## src/rtl/screen_rect_fill.sv

```systemverilog
// Rectangle fill engine: turns one fill command into a clipped raster of pixel writes.
// Define RECT_OUTLINE_EN to enable outline-only fills selected by cmd_outline.
module screen_rect_fill #(
  parameter int unsigned SCREEN_SIZE = 128,
  parameter int unsigned PIXEL_GAP   = 2
) (
  input  logic        clk_main,
  input  logic        rst_n,
  input  logic        enable,
  input  logic        cmd_valid,
  output logic        cmd_ready,
  input  logic [6:0]  cmd_x0,
  input  logic [6:0]  cmd_y0,
  input  logic [7:0]  cmd_w,
  input  logic [7:0]  cmd_h,
  input  logic [15:0] cmd_color,
  input  logic        cmd_outline,
  output logic [6:0]  pixel_addr_x,
  output logic [6:0]  pixel_addr_y,
  output logic        pixel_wr_en,
  output logic [15:0] pixel_wr_data,
  output logic        busy,
  output logic        done
);

  typedef enum logic [2:0] {StIdle, StSetup, StWrite, StGap, StDone} state_e;

  localparam int unsigned GapW = (PIXEL_GAP > 1) ? $clog2(PIXEL_GAP) : 1;
  localparam logic [GapW-1:0] GapLast = GapW'((PIXEL_GAP == 0) ? 0 : PIXEL_GAP - 1);
  localparam logic [8:0] ScreenLim = 9'(SCREEN_SIZE);

  state_e          state_q, state_d;
  logic [6:0]      x_q, x_d, y_q, y_d;
  logic [6:0]      x0_q, y0_q, x_end_q, y_end_q;
  logic [15:0]     color_q;
  logic            empty_q;
  logic [GapW-1:0] gap_q, gap_d;
  logic            accept;
  logic            x_last, y_last, skip_to_end;

  // 9-bit sums so x0+w (up to 382) cannot wrap before clipping.
  logic [8:0] x_sum, y_sum, x_end_full, y_end_full;
  assign x_sum      = {2'b00, cmd_x0} + {1'b0, cmd_w};
  assign y_sum      = {2'b00, cmd_y0} + {1'b0, cmd_h};
  assign x_end_full = ((x_sum > ScreenLim) ? ScreenLim : x_sum) - 9'd1;
  assign y_end_full = ((y_sum > ScreenLim) ? ScreenLim : y_sum) - 9'd1;

  logic unused_end_bits;
  assign unused_end_bits = ^{x_end_full[8:7], y_end_full[8:7]};

  assign x_last = (x_q == x_end_q);
  assign y_last = (y_q == y_end_q);

`ifdef RECT_OUTLINE_EN
  logic outline_q;
  always_ff @(posedge clk_main) begin
    if (!rst_n) begin
      outline_q <= 1'b0;
    end else if (accept) begin
      outline_q <= cmd_outline;
    end
  end
  // Interior rows of an outline only touch the two edge columns.
  assign skip_to_end = outline_q && (x_q == x0_q) && (y_q != y0_q) && !y_last;
`else
  logic unused_outline;
  assign unused_outline = cmd_outline;
  assign skip_to_end    = 1'b0;
`endif

  always_comb begin
    state_d     = state_q;
    x_d         = x_q;
    y_d         = y_q;
    gap_d       = gap_q;
    accept      = 1'b0;
    cmd_ready   = 1'b0;
    pixel_wr_en = 1'b0;
    done        = 1'b0;
    unique case (state_q)
      StIdle: begin
        cmd_ready = rst_n;
        if (cmd_valid) begin
          accept  = 1'b1;
          state_d = StSetup;
        end
      end
      StSetup: begin
        if (enable) begin
          if (empty_q) begin
            state_d = StDone;
          end else begin
            x_d     = x0_q;
            y_d     = y0_q;
            state_d = StWrite;
          end
        end
      end
      StWrite: begin
        if (enable) begin
          pixel_wr_en = 1'b1;
          if (x_last && y_last) begin
            state_d = StDone;
          end else begin
            if (x_last) begin
              x_d = x0_q;
              y_d = y_q + 7'd1;
            end else if (skip_to_end) begin
              x_d = x_end_q;
            end else begin
              x_d = x_q + 7'd1;
            end
            gap_d   = '0;
            state_d = (PIXEL_GAP == 0) ? StWrite : StGap;
          end
        end
      end
      StGap: begin
        if (enable) begin
          if (gap_q == GapLast) begin
            state_d = StWrite;
          end else begin
            gap_d = gap_q + 1'b1;
          end
        end
      end
      StDone: begin
        done    = 1'b1;
        state_d = StIdle;
      end
      default: state_d = StIdle;
    endcase
  end

  always_ff @(posedge clk_main) begin
    if (!rst_n) begin
      state_q <= StIdle;
      x_q     <= '0;
      y_q     <= '0;
      gap_q   <= '0;
      x0_q    <= '0;
      y0_q    <= '0;
      x_end_q <= '0;
      y_end_q <= '0;
      color_q <= '0;
      empty_q <= 1'b0;
    end else begin
      state_q <= state_d;
      x_q     <= x_d;
      y_q     <= y_d;
      gap_q   <= gap_d;
      if (accept) begin
        x0_q    <= cmd_x0;
        y0_q    <= cmd_y0;
        x_end_q <= x_end_full[6:0];
        y_end_q <= y_end_full[6:0];
        color_q <= cmd_color;
        empty_q <= (cmd_w == 8'd0) || (cmd_h == 8'd0);
      end
    end
  end

  assign pixel_addr_x  = x_q;
  assign pixel_addr_y  = y_q;
  assign pixel_wr_data = color_q;
  assign busy          = (state_q != StIdle);

endmodule
```

## config.mk

```make
export PLATFORM = asap7
export DESIGN_NAME = screen_rect_fill
export DESIGN_NICKNAME = d
export VERILOG_FILES = /design/src/rtl/screen_rect_fill.sv
export SDC_FILE = /design/constraint.sdc
export NUM_CORES = 1
export LEC_CHECK = 0
export BUFFER_PORTS_ARGS = -buffer_cell BUFx2_ASAP7_75t_R
export CAP_MARGIN = 20
export CORE_ASPECT_RATIO = 1.4
export CORE_MARGIN = 1
export CORE_UTILIZATION = 62
export CORNER = BC
export CTS_CLUSTER_DIAMETER = 8
export DETAILED_ROUTE_END_ITERATION = 12
export PLACE_DENSITY = 0.9
export SKIP_CTS_REPAIR_TIMING = 1
export SLEW_MARGIN = 20
export SYNTH_ARGS = -nofsm -noshare
export SYNTH_HDL_FRONTEND = slang
export SYNTH_SLANG_ARGS = --single-unit
export TNS_END_PERCENT = 5
```

## constraint.sdc

```tcl
# times in ps, capacitances in fF
create_clock -name clk_main -period 790 [get_ports clk_main]
set_input_delay 39.5 -clock clk_main [delete_from_list [all_inputs] [get_ports clk_main]]
set_output_delay 39.5 -clock clk_main [all_outputs]
set_load 2 [all_outputs]
```

==> results of run 1 <==
worst max-delay path: stages, from the launching register on:
cell and delay (ps):
DFFHQNx1_ASAP7_75t_R 59, INVx1_ASAP7_75t_R 28, AND3x1_ASAP7_75t_R 68, AND2x2_ASAP7_75t_R 50
AND5x1_ASAP7_75t_R 36, OA21x2_ASAP7_75t_R 16, OA21x2_ASAP7_75t_R 15
sequential cells by signal, indices dropped and copies added, names as in the netlist:
| register | cells |
|---|---|
| pixel_wr_data | 16 |
| y0_q | 7 |
| gap_q | 1 |
| pixel_addr_y | 7 |
| pixel_addr_x | 7 |
| x_end_q | 7 |
| state_q | 3 |
| x0_q | 7 |
| y_end_q | 7 |
| empty_q | 1 |
cell usage after synthesis, drive strengths merged:
cell type and number:
DFFHQN 63, OA211 54, INV 52, NAND2 40, OR2 34, BUF 28, OA21 25, XOR2 24
AOI21 18, AND3 16, NOR2 16, AND2 15, XNOR2 15, OR3 11, MAJ 9, OAI21 8
OR4 8, AO21 7, OA31 5, AND4 4, NOR3 4, OR5 4, AND5 3, AO22 3
FA 3, AO221 2, AOI211 2, AOI221 2, OA22 2, AO211 1
worst min-delay path by stage:
stage | endpoint | slack [ps] | cells after the start
finish | y0_q[6] | 15 | 2
global route | y0_q[6] | 12 | 2
CTS | y0_q[6] | 14 | 2
detailed placement | gap_q | 42 | 1
global placement | gap_q | 41 | 1
floorplan | gap_q | 40 | 1
metrics by stage:
| stage | util | cells | hold WS [ps] | setup WS (ps) |
|---|---|---|---|---|
| finish | 0.712 | 635 | 15.3 | 501 |
| floorplan | - | 478 | 40.1 | 487 |
| CTS | 0.712 | 635 | 14.1 | 503 |
| global placement | 0.696 | 620 | 41.5 | 460 |
| global route | 0.712 | 635 | 12.4 | 493 |
| detailed placement | 0.696 | 620 | 42.0 | 455 |
logic make-up (layout without fill, tap and decap cells):
kind of cell,Yosys count,in the layout,share of synthesized area
and+or+nand+nor,155,155,0.234
AOI/OAI and AO/OA,129,129,0.255
buffers and inverters,80,151,0.0764
DFF,63,63,0.302
xor gates and xnor gates,39,39,0.103
adders and majority gates,12,12,0.0294
report_power, final:
| group | leakage (nW) | total, W | internal, W | switching [W] |
|---|---|---|---|---|
| sequential | 10.2 | 0.000204 | 0.000176 | 0.0000286 |
| clock | 1.15 | 0.0000838 | 0.0000407 | 0.0000431 |
| combinational | 33.6 | 0.000281 | 0.000145 | 0.000136 |
per-layer routing:
layer / up-vias / track usage / wire length (um)
M7: - / 0 / 0
M5: 0 / 0.0395 / 53
M4: 53 / 0.0414 / 119
M2: 2340 / 0.186 / 370
M1: 1770 / - / -
M3: 263 / 0.186 / 539
M6: 0 / 0 / 0
cell type report:
cell class / count / area share
clock buffer: 12 / 0.0189
clock inverter: 3 / 0.00318
inverter: 52 / 0.0331
multi-input combinational: 335 / 0.552
sequential: 63 / 0.267
tap: 86 / 0.0365
timing repair buffer: 84 / 0.0893
==> load_flow_metrics.sql, run 1 <==
INSERT INTO impl_metrics (metric_group, metric, value, unit) VALUES
('min_path', 'hold_start', 'cmd_y0[6]', ''),
('job', 'cap_violations', '0', ''),
('synth', 'seq_area_frac_synth', '0.302', ''),
('route', 'post-route-drc-count', '0', ''),
('cts', 'tritoncts.num_buffers', '9', ''),
('layout', 'multi_input_area', '37.9', 'um2'),
('power', 'pwr_density_cell', '8280', 'nW/um2'),
('floorplanning', 'std_cell_rows', '43', ''),
('cts', 'cts-root-buf', 'BUFx4_ASAP7_75t_R', ''),
('layout', 'seq_area', '18.4', 'um2'),
('synth', 'avgSynthCellArea', '0.127', 'um2'),
('layout', 'final_net_count', '599', ''),
('sta', 'final.period_utilization', '0.365', ''),
('cts', 'cts_tree', 'done', ''),
('route', 'ant_nets', '0', ''),
('floorplanning', 'ios', '85', ''),
('status', 'outcome', 'completed', ''),
('cts', 'clk_path_buf_depth', '2', ''),
('cts', 'clk_transition_reported_paths', '16', 'ps'),
('worst_setup_path', 'critPathKind', 'flip-flop to flip-flop', ''),
('route', 'wire_per_inst', '1.71', 'um'),
('place', 'port-buffer-count', '83', ''),
('sta', 'rsz0062_at_grt', 'no', ''),
('power', 'power', '0.000569', 'W'),
('sta', 'worst_clock_skew', '2.30', 'ps'),
('layout', 'area_delta_synth_final', '12.8', '%'),
('cts', 'cts_max_level', '3', ''),
('floorplanning', 'die_outline_area', '142', 'um2'),
('worst_setup_path', 'reg2reg_from', 'state_q[1]', ''),
('place', 'place_area', '67.2', 'um2'),
('place', 'detailed_place_hpwl', '840', 'um'),
('synth', 'post-synth-top-area-cell', 'DFFHQNx1_ASAP7_75t_R', ''),
('route', 'drt_pre_antenna_iters', '4', ''),
('sta', 'finalMaxSlewViolations', '0', ''),
('sta', 'timing.slew.headroom', '0.545', ''),
('global_route', 'grt_pass1_vias', '4193', ''),
('sta', 'worstMarginPinSlew', '146', 'ps'),
('cts', 'insertion_delay', '46', 'ps'),
('worst_setup_path', 'required', '828', 'ps'),
('sta', 'timing.final.crit_period', '289', 'ps'),
('layout', 'antenna-diode-count', '0', ''),
('worst_setup_path', 'r2r_setup_slack', '501', 'ps'),
('synth', 'syn-cell-area', '60.9', 'um2'),
('route', 'route.vias.total', '4426', ''),
('synth', 'top_area_cell_type_share_of_the_netlist_area', '0.302', ''),
('place', 'place_congestion', '0.573', ''),
('floorplanning', 'floorplan.initialDensity', '0.631', ''),
('sta', 'setup_tns', '0', 'ps'),
('synth', 'synth_cells', '478', ''),
('synth', 'ys_warn_count', '1', ''),
('power', 'max-vdd-ir-drop', '3.10', 'mV'),
('worst_setup_path', 'crit_path_start_kind', 'flip-flop', ''),
('global_route', 'grt_use_total', '0.0926', ''),
('worst_setup_path', 'cp.arrival', '327', 'ps'),
('layout', 'layout.cells.most_common', 'BUFx2_ASAP7_75t_R', ''),
('global_route', 'grt_pass1_wl', '1.77', 'mm'),
('synth', 'synthTopCellsByArea', 'DFFHQNx1_ASAP7_75t_R 30%, OA211x2_ASAP7_75t_R 10%, XOR2x2_ASAP7_75t_R 5.8%, NAND2x1_ASAP7_75t_R 5.7%, OR2x2_ASAP7_75t_R 4.9%', ''),
('worst_setup_path', 'setup.worst_path.end_class', 'flip-flop', ''),
('synth', 'synth_cell_type_count', '35', ''),
('sta', 'timing.fmax', '3460', 'MHz'),
('synth', 'syn-num-nets', '532', ''),
('route', 'routed_via_density', '6.97', ''),
('sta', 'setup_viol', '0', ''),
('route', 'routed_wirelength', '1.08', 'mm'),
('worst_setup_path', 'startpoint', 'state_q[1]', ''),
('floorplanning', 'core_region_area', '96.5', 'um2'),
('layout', 'most_used_cells_in_the_layout_excluding_fill_and_tap_cells', '85 x BUFx2_ASAP7_75t_R, 63 x DFFHQNx1_ASAP7_75t_R, 54 x OA211x2_ASAP7_75t_R', ''),
('layout', 'final_cell_area', '68.7', 'um2'),
('floorplanning', 'chipWidth', '10.4', 'um'),
('worst_setup_path', 'timing.rr.end', 'pixel_addr_x[6]', ''),
('global_route', 'grt_overflow', '0', ''),
('sta', 'endpoints_failing_hold', '0', ''),
('layout', 'fillers', '481', ''),
('layout', 'drive_above_1_share', '0.515', ''),
('floorplanning', 'vert_die_dim', '13.7', 'um'),
('worst_setup_path', 'r2r_cells', '6', ''),
('power', 'cellLeakagePower', '44.9', 'nW'),
('global_route', 'grt_max_degree', '61', ''),
('cts', 'tritoncts_num_sinks', '63', ''),
('worst_setup_path', 'critical_path.max_fanout', '20', ''),
('worst_setup_path', 'critPathCapture', 'pixel_addr_x[6]', ''),
('synth', 'postSynthRegisterBits', '63', ''),
('min_path', 'hold_path.class', 'input pin to flip-flop', ''),
('route', 'dr.first_iter.drc_count', '148', '');
Note: power is estimated with default switching activity, not from simulation.
==> run 2: changes to the inputs <==
--- a/config.mk
+++ b/config.mk
@@ -5,15 +5,16 @@
 export SDC_FILE = /design/constraint.sdc
 export NUM_CORES = 1
 export LEC_CHECK = 0
+export ABC_AREA = 1
 export BUFFER_PORTS_ARGS = -buffer_cell BUFx2_ASAP7_75t_R
 export CAP_MARGIN = 20
 export CORE_ASPECT_RATIO = 1.4
 export CORE_MARGIN = 1
-export CORE_UTILIZATION = 62
+export CORE_UTILIZATION = 57
 export CORNER = BC
 export CTS_CLUSTER_DIAMETER = 8
 export DETAILED_ROUTE_END_ITERATION = 12
-export PLACE_DENSITY = 0.9
+export PLACE_DENSITY = 0.84
 export SKIP_CTS_REPAIR_TIMING = 1
 export SLEW_MARGIN = 20
 export SYNTH_ARGS = -nofsm -noshare
==> constraint.sdc (replaced) <==
# times in ps, capacitances in fF
create_clock -name clk_main -period 300 [get_ports clk_main]
set_input_delay 15 -clock clk_main [delete_from_list [all_inputs] [get_ports clk_main]]
set_output_delay 15 -clock clk_main [all_outputs]
set_load 2 [all_outputs]
==> load_flow_metrics.sql, run 2 <==
INSERT INTO impl_metrics (metric_group, metric, value, unit) VALUES
('global_route', 'grt_pass1_wl', '1.88', 'mm'),
('layout', 'final_net_count', '711', ''),
('cts', 'clk_path_buf_depth', '2', ''),
('power', 'pwr_density_cell', '22200', 'nW/um2'),
('synth', 'seq_area_frac_synth', '0.298', ''),
('synth', 'synth_cells', '505', ''),
('job', 'cap_violations', '0', ''),
('sta', 'endpoints_failing_hold', '0', ''),
('worst_setup_path', 'cp_cell_sequence', 'BUFx12f, NAND2x2, INVx2, FAx1, INVx1, NAND2x1, AOI21x1, AND2x2, OAI22x1, FAx1, BUFx3, AOI21x1, INVx1, NOR2x1, NAND2x2, INVx2, NAND2x1, NOR2x1, AOI21x1, NOR2x2, AO21x2, AND3x1, NOR2x1', ''),
('layout', 'largest_register_ff_count', '16', ''),
('route', 'ant_nets', '0', ''),
('floorplanning', 'std_cell_rows', '45', ''),
('synth', 'ys_warn_count', '1', ''),
('route', 'routed_via_density', '6.21', ''),
('synth', 'synth_cell_type_count', '40', ''),
('worst_setup_path', 'cp.arrival', '326', 'ps'),
('worst_setup_path', 'worst-path-stages', '23', ''),
('layout', 'layout.cells.most_common', 'BUFx2_ASAP7_75t_R', ''),
('layout', 'most_used_cells_in_the_layout_excluding_fill_and_tap_cells', '129 x BUFx2_ASAP7_75t_R, 69 x INVx1_ASAP7_75t_R, 63 x DFFHQNx1_ASAP7_75t_R', ''),
('layout', 'drive_above_1_share', '0.499', ''),
('floorplanning', 'core_region_area', '106', 'um2'),
('synth', 'syn-cell-area', '61.7', 'um2'),
('cts', 'cts-root-buf', 'BUFx4_ASAP7_75t_R', ''),
('floorplanning', 'die_outline_area', '154', 'um2'),
('sta', 'final.hold.worst_slack', '1.28', 'ps'),
('route', 'wire_per_inst', '1.59', 'um'),
('synth', 'post-synth-top-count-cell', 'INVx1_ASAP7_75t_R', ''),
('status', 'outcome', 'completed', ''),
('place', 'port-buffer-count', '83', ''),
('worst_setup_path', 'r2r_cells', '9', ''),
('synth', 'post-synth-top-area-cell', 'DFFHQNx1_ASAP7_75t_R', ''),
('sta', 'timing.slew.headroom', '0.697', ''),
('power', 'cellLeakagePower', '48.4', 'nW'),
('floorplanning', 'vert_die_dim', '14.3', 'um'),
('synth', 'postSynthRegisterBits', '63', ''),
('layout', 'area_delta_synth_final', '23.9', '%'),
('worst_setup_path', 'crit_path_start_kind', 'input pin', ''),
('global_route', 'grt_overflow', '0', ''),
('sta', 'timing.final.crit_period', '290', 'ps'),
('route', 'routed_wirelength', '1.19', 'mm'),
('worst_setup_path', 'critPathKind', 'input pin to flip-flop', ''),
('sta', 'layout_setup_ws', '9.64', 'ps'),
('sta', 'worstMarginPinSlew', '97.0', 'ps'),
('global_route', 'grt_max_degree', '37', ''),
('synth', 'avgSynthCellArea', '0.122', 'um2'),
('global_route', 'grt_use_total', '0.0932', ''),
('worst_setup_path', 'required', '336', 'ps'),
('route', 'drt_pre_antenna_iters', '3', ''),
('cts', 'tritoncts_num_sinks', '63', ''),
('route', 'dr.first_iter.drc_count', '77', ''),
('layout', 'antenna-diode-count', '0', ''),
('floorplanning', 'ios', '85', ''),
('worst_setup_path', 'maximum_single_stage_delay_on_the_critical_path', '38', 'ps'),
('cts', 'insertion_delay', '45', 'ps'),
('sta', 'finalMaxSlewViolations', '0', ''),
('worst_setup_path', 'crit_family', 'simple AND/OR/NAND/NOR gates', ''),
('synth', 'top_area_cell_type_share_of_the_netlist_area', '0.298', ''),
('min_path', 'hold_path.class', 'input pin to flip-flop', ''),
('route', 'route.vias.total', '4652', ''),
('synth', 'ys_top_cells_by_count', '71 x INVx1_ASAP7_75t_R, 63 x DFFHQNx1_ASAP7_75t_R, 62 x OA21x2_ASAP7_75t_R', ''),
('cts', 'cts_max_level', '3', ''),
('place', 'post-place-ws', '-47.3', 'ps'),
('global_route', 'grt_pass1_vias', '4436', ''),
('power', 'power', '0.00170', 'W'),
('worst_setup_path', 'setup.worst_path.end_class', 'flip-flop', ''),
('worst_setup_path', 'critical_path.max_fanout', '5', ''),
('route', 'post-route-drc-count', '0', ''),
('sta', 'final.period_utilization', '0.968', ''),
('floorplanning', 'floorplan.initialDensity', '0.580', ''),
('sta', 'setup_viol', '0', ''),
('place', 'place_congestion', '0.545', ''),
('layout', 'layout.core_utilization', '0.719', ''),
('place', 'detailed_place_hpwl', '925', 'um'),
('floorplanning', 'chipWidth', '10.8', 'um'),
('sta', 'worst_clock_skew', '3.12', 'ps'),
('sta', 'rsz0062_at_grt', 'yes', ''),
('synth', 'asyncSetResetFlopFracSynth', '0', ''),
('synth', 'synthTopCellsByArea', 'DFFHQNx1_ASAP7_75t_R 30%, OA21x2_ASAP7_75t_R 10%, AOI21x1_ASAP7_75t_R 7.6%, XOR2x2_ASAP7_75t_R 6.0%, NAND2x1_ASAP7_75t_R 5.5%', ''),
('power', 'max-vdd-ir-drop', '6.22', 'mV'),
('synth', 'ys.flop_type', 'DFFHQNx1_ASAP7_75t_R', ''),
('sta', 'timing.fmax', '3440', 'MHz'),
('min_path', 'hold_critical_path_depth', '3', ''),
('worst_setup_path', 'slowest_stage_cell_cp', 'FAx1_ASAP7_75t_R', ''),
('cts', 'cts_tree', 'done', ''),
('cts', 'tritoncts.num_buffers', '9', ''),
('worst_setup_path', 'cp_num_buf_inv', '6', ''),
('synth', 'syn-num-nets', '559', ''),
('cts', 'clk_transition_reported_paths', '15', 'ps');
-- run 2: cell count changes in the layout (fill, tap and decap cells not counted), moves of 27 or more --
cell / delta
BUFx2_ASAP7_75t_R: +44
OA21x2_ASAP7_75t_R: +37
OR2x2_ASAP7_75t_R: -32
BUFx3_ASAP7_75t_R: +30
OA211x2_ASAP7_75t_R: -44
AO21x1_ASAP7_75t_R: +27
-- run 2: kinds of logic (layout without fill, tap and decap cells) --
family	Yosys count	in the layout	synth area share
AO/OA/AOI/OAI	168	168	0.293
XOR/XNOR	42	42	0.110
adder cells (fa/ha/maj)	5	5	0.0142
buffers and inverters	95	249	0.0839
flip-flops	63	63	0.298
AND/OR/NAND/NOR	132	132	0.201
-- run 2: per-stage QoR --
stage / area [um2] / instances / setup TNS [ps]
2_1_floorplan: 61.7 / 505 / -82.9
3_3_place_gp: 70.9 / 684 / -200
3_5_place_dp: 70.9 / 684 / -269
4_1_cts: 72.2 / 697 / 0
5_1_grt: 76.4 / 749 / -5.75
6_report: 76.4 / 749 / 0
-- run 2: layer usage --
metal / up-vias / part of all wire / track usage / routed length, um
M1: 1940 / - / - / -
M2: 2452 / 0.30 / 0.169 / 362
M3: 192 / 0.57 / 0.213 / 684
M4: 68 / 0.063 / 0.0251 / 75
M5: 0 / 0.059 / 0.0388 / 70
M6: 0 / 0 / 0 / 0
M7: - / 0 / 0 / 0
-- run 2: worst reg2reg max path, stage delays in order, from the launching register on --
cell	delay (ps)
DFFHQNx1_ASAP7_75t_R	56
XNOR2x1_ASAP7_75t_R	25
OAI21x1_ASAP7_75t_R	10
OR4x2_ASAP7_75t_R	32
NOR2x2_ASAP7_75t_R	12
NAND2x2_ASAP7_75t_R	9
OAI21x1_ASAP7_75t_R	11
NOR2x2_ASAP7_75t_R	23
NAND2x2_ASAP7_75t_R	32
OA21x2_ASAP7_75t_R	30
-- run 2: path summary, 6_finish.rpt --
| kind | from | end | slack (ps) |
|---|---|---|---|
| max | cmd_h[0] | y_end_q[2] | 10 |
| min | cmd_y0[0] | y0_q[0] | 1 |
| max reg2reg | pixel_addr_y[1] | pixel_addr_y[6] | 54 |
| min reg2reg | y0_q[6] | y0_q[6] | 35 |
-- run 2: cell type report --
| class | instances | area [um2] |
|---|---|---|
| Multi-Input combinational cell | 347 | 38.2 |
| Fill cell | 560 | 29.9 |
| Sequential cell | 63 | 18.4 |
| Timing Repair Buffer | 162 | 12.6 |
| Inverter | 74 | 3.31 |
| Tap cell | 90 | 2.62 |
| Clock buffer | 12 | 1.22 |
| Clock inverter | 1 | 0.0729 |
-- run 2: where the power goes --
group | total, W | internal (W) | leakage [nW] | switching, W
Sequential | 0.000587 | 0.000498 | 10.2 | 0.0000891
Combinational | 0.000908 | 0.000468 | 37.3 | 0.000440
Clock | 0.000200 | 0.0000934 | 0.951 | 0.000107
Total | 0.00170 | 0.00106 | 48.4 | 0.000636
